<file path="src/rtl/snd_pkg.sv">
// Shared definitions for the sound scheduler slice.
// Contents:
//   SND_* codes - code_sound encodings. Numeric order equals priority order.
//   state_t     - scheduler states.
//   snd_winner  - fixed-priority pick (go > ping > pong) from three request bits.
package snd_pkg;

  localparam logic [1:0] SND_STOP = 2'b00;
  localparam logic [1:0] SND_PONG = 2'b01;
  localparam logic [1:0] SND_PING = 2'b10;
  localparam logic [1:0] SND_GO   = 2'b11;

  typedef enum logic [1:0] {
    ST_IDLE = 2'd0,
    ST_PLAY = 2'd1,
    ST_GAP  = 2'd2
  } state_t;

  // Returns the winning sound code, or SND_STOP when nothing is requested.
  function automatic logic [1:0] snd_winner(input logic go, input logic ping, input logic pong);
    logic [1:0] w;
    w = SND_STOP;
    if (go)        w = SND_GO;
    else if (ping) w = SND_PING;
    else if (pong) w = SND_PONG;
    return w;
  endfunction

endpackage

</file>
<file path="src/rtl/snd_timer.sv">
// Loadable down-counter used to time sounds and gaps.
// Ports:
//   clk    - system clock
//   clr    - synchronous active-high reset (count -> 0)
//   load   - load 'value' into the count this edge
//   value  - load value (duration minus one)
//   zero_c - combinational flag, count is zero
// The count decrements every cycle while non-zero and parks at zero.
module snd_timer #(
  parameter int unsigned CNT_W = 24
) (
  input  logic             clk,
  input  logic             clr,
  input  logic             load,
  input  logic [CNT_W-1:0] value,
  output logic             zero_c
);

  logic [CNT_W-1:0] cnt_q;

  always_ff @(posedge clk) begin
    if (clr)          cnt_q <= '0;
    else if (load)    cnt_q <= value;
    else if (!zero_c) cnt_q <= cnt_q - CNT_W'(1);
  end

  assign zero_c = (cnt_q == '0);

endmodule

</file>
<file path="src/rtl/sound_scheduler.sv">
// Arbitrates go/ping/pong bounce events and sequences each sound for its
// programmed duration followed by a silent gap, so sounds never overlap
// or truncate.
// Ports:
//   clk        - system clock
//   clr        - synchronous active-high reset
//   evt_go     - start event (one-cycle pulse)
//   evt_ping   - y-border bounce event
//   evt_pong   - x-border bounce event
//   silence    - forces mute while timing continues
//   code_sound - 00 stop, 01 pong, 10 ping, 11 go (registered)
//   mute       - tone generator silent (registered)
//   busy       - playing, in a gap, or a request is pending (registered)
// Build option: define SOUND_PREEMPT_EN to let a strictly higher-priority
// request cut the current sound or gap and restart PLAY immediately.
module sound_scheduler
  import snd_pkg::*;
#(
  parameter int unsigned CNT_W       = 24,
  parameter int unsigned DUR_GO      = 2400000,
  parameter int unsigned DUR_PING    = 1200000,
  parameter int unsigned DUR_PONG    = 1200000,
  parameter int unsigned GAP         = 120000,
  parameter bit          GO_ON_RESET = 1'b1
) (
  input  logic       clk,
  input  logic       clr,
  input  logic       evt_go,
  input  logic       evt_ping,
  input  logic       evt_pong,
  input  logic       silence,
  output logic [1:0] code_sound,
  output logic       mute,
  output logic       busy
);

  localparam logic [CNT_W-1:0] LD_GO   = CNT_W'(DUR_GO - 1);
  localparam logic [CNT_W-1:0] LD_PING = CNT_W'(DUR_PING - 1);
  localparam logic [CNT_W-1:0] LD_PONG = CNT_W'(DUR_PONG - 1);
  localparam logic [CNT_W-1:0] LD_GAP  = CNT_W'(GAP - 1);
  localparam bit               HAS_GAP = (GAP != 0);

  state_t           state_q, state_d;
  logic [1:0]       cur_q, cur_d, win;
  logic             pend_go_q, pend_ping_q, pend_pong_q;
  logic             pend_go_d, pend_ping_d, pend_pong_d;
  logic             req_go, req_ping, req_pong, any_req;
  logic             grant, next_step;
  logic             tmr_load, tmr_zero;
  logic [CNT_W-1:0] tmr_val;
  logic [1:0]       code_d;
  logic             mute_d, busy_d;

  assign req_go   = pend_go_q   | evt_go;
  assign req_ping = pend_ping_q | evt_ping;
  assign req_pong = pend_pong_q | evt_pong;
  assign any_req  = req_go | req_ping | req_pong;
  assign win      = snd_winner(req_go, req_ping, req_pong);

  snd_timer #(.CNT_W(CNT_W)) u_timer (
    .clk    (clk),
    .clr    (clr),
    .load   (tmr_load),
    .value  (tmr_val),
    .zero_c (tmr_zero)
  );

  // State register, request flags and registered outputs.
  always_ff @(posedge clk) begin
    if (clr) begin
      state_q     <= ST_IDLE;
      cur_q       <= SND_STOP;
      pend_go_q   <= GO_ON_RESET;
      pend_ping_q <= 1'b0;
      pend_pong_q <= 1'b0;
      code_sound  <= SND_STOP;
      mute        <= 1'b1;
      busy        <= 1'b0;
    end else begin
      state_q     <= state_d;
      cur_q       <= cur_d;
      pend_go_q   <= pend_go_d;
      pend_ping_q <= pend_ping_d;
      pend_pong_q <= pend_pong_d;
      code_sound  <= code_d;
      mute        <= mute_d;
      busy        <= busy_d;
    end
  end

  // Next state, grant decision, timer reloads and request bookkeeping.
  always_comb begin
    state_d   = state_q;
    cur_d     = cur_q;
    grant     = 1'b0;
    next_step = 1'b0;
    tmr_load  = 1'b0;
    tmr_val   = '0;

    case (state_q)
      ST_IDLE: grant = any_req;
      ST_PLAY: begin
        if (tmr_zero) begin
          if (HAS_GAP) begin
            state_d  = ST_GAP;
            tmr_load = 1'b1;
            tmr_val  = LD_GAP;
          end else begin
            next_step = 1'b1;
          end
        end
      end
      ST_GAP:  next_step = tmr_zero;
      default: state_d = ST_IDLE;
    endcase

    if (next_step) begin
      if (any_req) grant = 1'b1;
      else         state_d = ST_IDLE;
    end

`ifdef SOUND_PREEMPT_EN
    // Codes are ordered by priority, so a larger code outranks the current one.
    if (state_q != ST_IDLE && any_req && win > cur_q) grant = 1'b1;
`endif

    if (grant) begin
      state_d  = ST_PLAY;
      cur_d    = win;
      tmr_load = 1'b1;
      case (win)
        SND_GO:   tmr_val = LD_GO;
        SND_PING: tmr_val = LD_PING;
        default:  tmr_val = LD_PONG;
      endcase
    end

    // A same-type event coinciding with its own grant is absorbed.
    pend_go_d   = req_go   & ~(grant & (win == SND_GO));
    pend_ping_d = req_ping & ~(grant & (win == SND_PING));
    pend_pong_d = req_pong & ~(grant & (win == SND_PONG));
  end

  // Output values to be registered alongside the next state.
  always_comb begin
    code_d = SND_STOP;
    mute_d = 1'b1;
    if (state_d == ST_PLAY) begin
      code_d = cur_d;
      mute_d = silence;
    end
    busy_d = (state_d != ST_IDLE) | pend_go_d | pend_ping_d | pend_pong_d;
  end

endmodule
</file>
<file path="config.mk">
export PLATFORM = ihp-sg13g2
export DESIGN_NAME = sound_scheduler
export DESIGN_NICKNAME = d
export VERILOG_FILES = /design/src/rtl/snd_pkg.sv /design/src/rtl/snd_timer.sv /design/src/rtl/sound_scheduler.sv
export SDC_FILE = /design/constraint.sdc
export NUM_CORES = 1
export LEC_CHECK = 0
export ABC_AREA = 1
export BUFFER_PORTS_ARGS = -buffer_cell sg13g2_buf_2
export CORE_UTILIZATION = 54
export CTS_BUF_LIST = sg13g2_buf_8 sg13g2_buf_16
export CTS_CLUSTER_DIAMETER = 100
export DETAILED_ROUTE_END_ITERATION = 8
export PLACE_DENSITY = 0.87
export RECOVER_POWER = 50
export SLEW_MARGIN = 20
export SYNTH_ARGS = -nofsm -noshare
export SYNTH_HDL_FRONTEND = slang
export SYNTH_SLANG_ARGS = --single-unit
</file>
<file path="constraint.sdc">
create_clock -name clk -period 1.56 [get_ports clk]
set_input_delay 0.234 -clock clk [delete_from_list [all_inputs] [get_ports clk]]
set_output_delay 0.234 -clock clk [all_outputs]
set_load 0.05 [all_outputs]
</file>
==> impl_metrics.env, run 1 <==
export IMPL_drv_slew=0
export IMPL_grt_pass1_wl_mm=8.07
export IMPL_coreArea_sq_um=5810
export IMPL_clock_latency_ns=0.17
export IMPL_cts_root_buf="buf_8"
export IMPL_initial_utilization_pct=55.4
export IMPL_cts_sinks=35
export IMPL_yosysWarnings=1
export IMPL_drt_iter0_drc=85
export IMPL_grt_max_degree=9
export IMPL_start_kind="flop"
export IMPL_clk_pin_slew_ns=0.03
export IMPL_whs_ns=0.232
export IMPL_hold_path_end="mute"
export IMPL_place_ws_ns=-0.0154
export IMPL_stdcell_count=291
export IMPL_skew_ns=0.00327
export IMPL_die_y_um=112
export IMPL_peakVddDrop_uv=8030
export IMPL_cp_slowest_cell="dfrbpq_2"
export IMPL_wl_metal3_mm=1.97
export IMPL_r2r_end="u_timer.cnt_q[15]"
export IMPL_worstHoldStart="silence"
export IMPL_worst_slew_pin_slew_ns=0.221
export IMPL_cts_buffers=9
export IMPL_place_congestion=0.458
export IMPL_cts_tree="done"
export IMPL_period_share_pct=96.9
export IMPL_r2r_slack_ns=0.05
export IMPL_grt_remaining_overflow=0
export IMPL_grt_pass1_vias=1448
export IMPL_antenna_found_initial=0
export IMPL_dp_hpwl_mm=3.65
export IMPL_wl_per_cell_um=18.2
export IMPL_drtAntennaViolNets=0
export IMPL_drt_pass1_iterations=4
export IMPL_drive_gt1_share_pct=17.9
export IMPL_tap_cells=0
export IMPL_num_vias=1515
export IMPL_diodes=0
export IMPL_top_layer="Metal4"
export IMPL_area_growth_pct=26.0
export IMPL_path_cells="nor2_2, nand2_1, nor2_2, nand3_1, nor3_2, nor2b_2, nor2b_2, o21ai_1, buf_1, buf_1, buf_2, a21oi_1, nor2_1"
export IMPL_critPathMaxFanout=5
export IMPL_io_pins=10
export IMPL_portBuffers=9
export IMPL_viasPerCell=5.21
export IMPL_setup_viol=0
export IMPL_critPathRequiredTime_ns=1.61
export IMPL_syn_area_sq_um=3220
export IMPL_wl_metal2_mm=3.15
export IMPL_status="completed"
export IMPL_ys_ff_latch=35
export IMPL_dpl_cell_count=249
export IMPL_syn_inst=202
export IMPL_setup_tns_final_ns=0
export IMPL_syn_area_per_cell_sq_um=15.9
export IMPL_hold_depth=2
export IMPL_min_path_type="input pin to flop"
export IMPL_slowest_delay_ns=0.19
export IMPL_grt_usage_pct=5.90
export IMPL_remaining_drc_errors=0
export IMPL_synth_seq_area_share_pct=53.3
export IMPL_period_minus_slack_ns=1.51
export IMPL_cts_htree_levels=3
export IMPL_worst_slack_ns=0.0490
export IMPL_ctsLongestPathBuffers=2
export IMPL_fmax_ghz=0.662
export IMPL_p_leak_nw=134
export IMPL_dr_wl_metal4_um=161
export IMPL_netlist_cell_type_count=28
export IMPL_ctsHoldBuffers=0
export IMPL_final_hold_viol_count=0
export IMPL_path_delay_family="simple AND/OR/NAND/NOR gates"
export IMPL_p_per_area_nw_per_um2=539
export IMPL_maxCapViolCount=0
export IMPL_relSlewSlack_pct=91.2
export IMPL_dieArea_sq_um=12600
export IMPL_cp_arrival_ns=1.57
export IMPL_reg2regPathDepth=13
export IMPL_die_w_um=112
export IMPL_drv_fanout=0
export IMPL_wl_mm=5.28
export IMPL_row_count=20
export IMPL_cp_end_kind="flop"
export IMPL_r2r_start="u_timer.cnt_q[11]"
export IMPL_nets=294
export IMPL_crit_start="u_timer.cnt_q[11]"
export IMPL_path_buf_inv=3
export IMPL_finalPower_mw=2.18
export IMPL_path_class="flop to flop"
==> cells in the final DEF, fill, tap and decap left out, types with 11 or more instances in the layout <==
| cell type | instances |
|---|---|
| o21ai_1 | 11 |
| inv_1 | 22 |
| nor2_2 | 12 |
| buf_1 | 38 |
| a21oi_1 | 19 |
| dfrbpq_1 | 30 |
| nand2_1 | 23 |
| nor2_1 | 17 |
| tiehi | 35 |
==> where the power goes <==
part	internal, mW	switching, mW
Combinational	0.0813	0.124
Clock	0.432	0.244
Sequential	1.28	0.0216
Total	1.79	0.390
==> cell families after synthesis <==
group	after synthesis	share of synthesized area (%)
compound gates	37	11.2
xor+xnor	10	4.51
buf+inv	26	6.04
flops	35	53.3
other cells	1	0.226
simple gates	93	24.7
==> worst max-delay path by stage <==
| stage | to | slack [ns] | cells past startpoint |
|---|---|---|---|
| after detailed placement | u_timer.cnt_q[8] | -0.02 | 12 |
| after CTS | u_timer.cnt_q[1] | 0.0007 | 12 |
| after global routing | u_timer.cnt_q[15] | -0.08 | 13 |
| after global placement | u_timer.cnt_q[8] | 0.07 | 12 |
| after floorplan | u_timer.cnt_q[17] | 0.06 | 14 |
| final | u_timer.cnt_q[15] | 0.05 | 13 |
==> stage by stage <==
stage               utilization [%]  area, sq um
finish                         69.8         4050
global route                   69.8         4050
CTS                            65.6         3810
detailed placement             61.0         3540
global placement               61.0         3540
floorplan                         -         3460
==> layout make-up <==
| cell class | instances | area, sq um |
|---|---|---|
| fill | 284 | 1750 |
| sequential | 35 | 1720 |
| multi-input combinational | 140 | 1350 |
| timing repair buffer | 47 | 374 |
| tie | 35 | 254 |
| clock buffer | 9 | 212 |
| inverter | 20 | 114 |
| clock inverter | 5 | 27.2 |
==> registers in the layout, indices dropped and copies added, names as in the netlist <==
register / count
busy: 1
pend_ping_q: 1
pend_pong_q: 1
mute: 1
state_q: 2
pend_go_q: 1
u_timer.cnt_q: 24
code_sound: 2
cur_q: 2
==> repair_timing <==
item	in CTS	in global routing
pin swaps	1	11
setup buffers	3	25
endpoints found under the setup margin	10	30
resized for setup	1	20
==> cells in the mapped netlist <==
master | number | area share (%)
tiehi | 1 | 0.23
a21o_1 | 3 | 1.2
a21oi_1 | 19 | 5.4
or2_1 | 1 | 0.28
nand3_1 | 7 | 2.0
nor4_1 | 2 | 0.68
xor2_1 | 1 | 0.45
nor2_1 | 24 | 5.4
a22oi_1 | 2 | 0.67
nor2_2 | 5 | 1.7
o21ai_1 | 11 | 3.1
nor2b_1 | 4 | 1.1
and2_1 | 4 | 1.1
buf_8 | 1 | 0.73
nand2_1 | 26 | 5.9
nor3_2 | 1 | 0.51
nand2_2 | 3 | 1.0
a21oi_2 | 2 | 0.90
inv_1 | 18 | 3.0
nor2b_2 | 3 | 1.2
dfrbpq_1 | 35 | 53
buf_1 | 2 | 0.45
inv_2 | 2 | 0.45
xnor2_1 | 9 | 4.1
nand2b_1 | 4 | 1.1
nor3_1 | 8 | 2.3
buf_4 | 3 | 1.4
nand3b_1 | 1 | 0.40
==> layer usage <==
metal,vias up,GRT usage (%)
Metal1,819,-
Metal5,-,0
Metal2,661,15.8
Metal4,0,0.0771
Metal3,35,8.65
Note: power is estimated with default switching activity, not from simulation.
==> run 2, diff against run 1 <==
==> constraint.sdc (replaced) <==
create_clock -name clk -period 1.56 [get_ports clk]
set_input_delay 0.078 -clock clk [delete_from_list [all_inputs] [get_ports clk]]
set_output_delay 0.078 -clock clk [all_outputs]
set_load 0.05 [all_outputs]
==> impl_metrics.env, run 2 (synthesis gave the netlist of run 1 again) <==
export IMPL_status="completed"
export IMPL_relSlewSlack_pct=91.0
export IMPL_cts_sinks=35
export IMPL_peakVddDrop_uv=4620
export IMPL_dieArea_sq_um=12600
export IMPL_period_minus_slack_ns=1.48
export IMPL_min_path_type="input pin to flop"
export IMPL_grt_pass1_vias=1442
export IMPL_viasPerCell=5.03
export IMPL_largest_reg_flops=24
export IMPL_coreArea_sq_um=5810
export IMPL_cts_tree="done"
export IMPL_drv_fanout=0
export IMPL_nets=280
export IMPL_worstHoldStart="silence"
export IMPL_setup_viol=0
export IMPL_diodes=0
export IMPL_path_class="flop to flop"
export IMPL_drt_iter0_drc=77
export IMPL_initial_utilization_pct=55.4
export IMPL_skew_ns=0.00210
export IMPL_period_share_pct=95.1
export IMPL_cts_root_buf="buf_8"
export IMPL_finalPower_mw=2.16
export IMPL_grt_remaining_overflow=0
export IMPL_drv_slew=0
export IMPL_remaining_drc_errors=0
export IMPL_io_pins=10
export IMPL_portBuffers=9
export IMPL_final_common_cell="tiehi"
export IMPL_clk_pin_slew_ns=0.03
export IMPL_tap_cells=0
export IMPL_place_congestion=0.458
export IMPL_wl_per_cell_um=17.2
export IMPL_cts_buffers=9
export IMPL_place_ws_ns=-0.0622
export IMPL_final_cell_mix="35 x tiehi, 34 x dfrbpq_1, 24 x nand2_1"
export IMPL_worst_slew_pin_slew_ns=0.225
export IMPL_final_hold_viol_count=0
export IMPL_critPathMaxFanout=5
export IMPL_clock_latency_ns=0.17
export IMPL_area_growth_pct=21.8
export IMPL_fmax_ghz=0.674
export IMPL_row_count=20
export IMPL_grt_usage_pct=5.72
export IMPL_die_y_um=112
export IMPL_grt_max_degree=9
export IMPL_crit_start="u_timer.cnt_q[7]"
export IMPL_r2r_start="u_timer.cnt_q[7]"
export IMPL_die_w_um=112
export IMPL_drt_pass1_iterations=4
export IMPL_n_fill_cell=299
export IMPL_start_kind="flop"
export IMPL_cts_htree_levels=3
export IMPL_ctsLongestPathBuffers=2
export IMPL_regMostFlops="u_timer.cnt_q"
export IMPL_p_per_area_nw_per_um2=552
export IMPL_num_vias=1394
export IMPL_p_leak_nw=137
export IMPL_cp_end_kind="flop"
export IMPL_setup_tns_final_ns=0
export IMPL_critPathRequiredTime_ns=1.60
export IMPL_drtAntennaViolNets=0
export IMPL_ctsHoldBuffers=0
export IMPL_grt_pass1_wl_mm=7.93
export IMPL_multi_input_area_sq_um=1320
export IMPL_dp_hpwl_mm=3.62
export IMPL_seq_area_sq_um=1720
export IMPL_drive_gt1_share_pct=15.2
export IMPL_wl_mm=4.76
export IMPL_maxCapViolCount=0
export IMPL_cp_arrival_ns=1.52
export IMPL_worst_slack_ns=0.0770
export IMPL_antenna_found_initial=0
-- run 2: changes by cell type in the layout (fill, tap and decap cells not counted) --
cell | before | now
dfrbpq_2 | 5 | 1
buf_2 | 6 | 8
dfrbpq_1 | 30 | 34
nor3_2 | 2 | 1
nor2_2 | 12 | 8
inv_2 | 3 | 2
inv_1 | 22 | 23
nor3_1 | 7 | 8
nor2b_2 | 4 | 3
nand2_2 | 6 | 5
nor2_1 | 17 | 21
buf_1 | 38 | 22
nor2b_1 | 3 | 4
nand2_1 | 23 | 24
-- run 2: layout make-up --
type                       count  share of cell area (%)
clock buffer                   9                    5.42
clock inverter                 5                   0.695
inverter                      20                    2.87
multi-input combinational    140                    33.6
sequential                    35                    43.8
tie                           35                    6.49
timing repair buffer          33                    7.04
-- run 2: through the flow --
stage	instance area, sq um	std cells	hold slack, ns	util, %
2_1_floorplan	3460	236	0.175	-
6_report	3920	277	0.0663	67.4
5_1_grt	3920	277	0.0720	67.4
4_1_cts	3870	273	0.0595	66.7
3_3_place_gp	3540	249	0.237	61.0
3_5_place_dp	3540	249	0.240	61.0
-- run 2: per-layer routing --
metal / vias up / track usage [%] / wire, um
Metal2: 582 / 15.8 / 2800
Metal4: 0 / 0 / 124
Metal1: 787 / - / -
Metal5: - / 0 / 0
Metal3: 25 / 8.09 / 1840
-- run 2: critical path, stage by stage (launching register included) --
cell,delay (ns)
dfrbpq_2,0.20
nor2_2,0.09
nand2_2,0.08
nor2_2,0.08
nand3_1,0.12
nor3_2,0.15
nor2b_2,0.07
nor2b_2,0.09
o21ai_1,0.07
buf_4,0.09
nand3_1,0.07
nand2_2,0.07
buf_2,0.10
a21oi_1,0.08
-- run 2: where the power goes --
group	internal (mW)	switching [mW]
logic	0.0735	0.116
clock network	0.432	0.241
registers	1.28	0.0208
-- run 2: worst paths after layout --
kind,slack (ns),endpoint,depth (start not counted)
worst min-delay path,0.07,mute,2
worst max register to register,0.08,u_timer.cnt_q[21],13
worst min register to register,0.29,u_timer.cnt_q[23],2
worst max-delay path,0.08,u_timer.cnt_q[21],13
-- run 2: repair_timing --
action	4_1_cts	5_1_grt
resized for setup	2	7
setup buffers	10	4
gates cloned	0	0
pin swaps	2	4
endpoints found under the setup margin	17	29
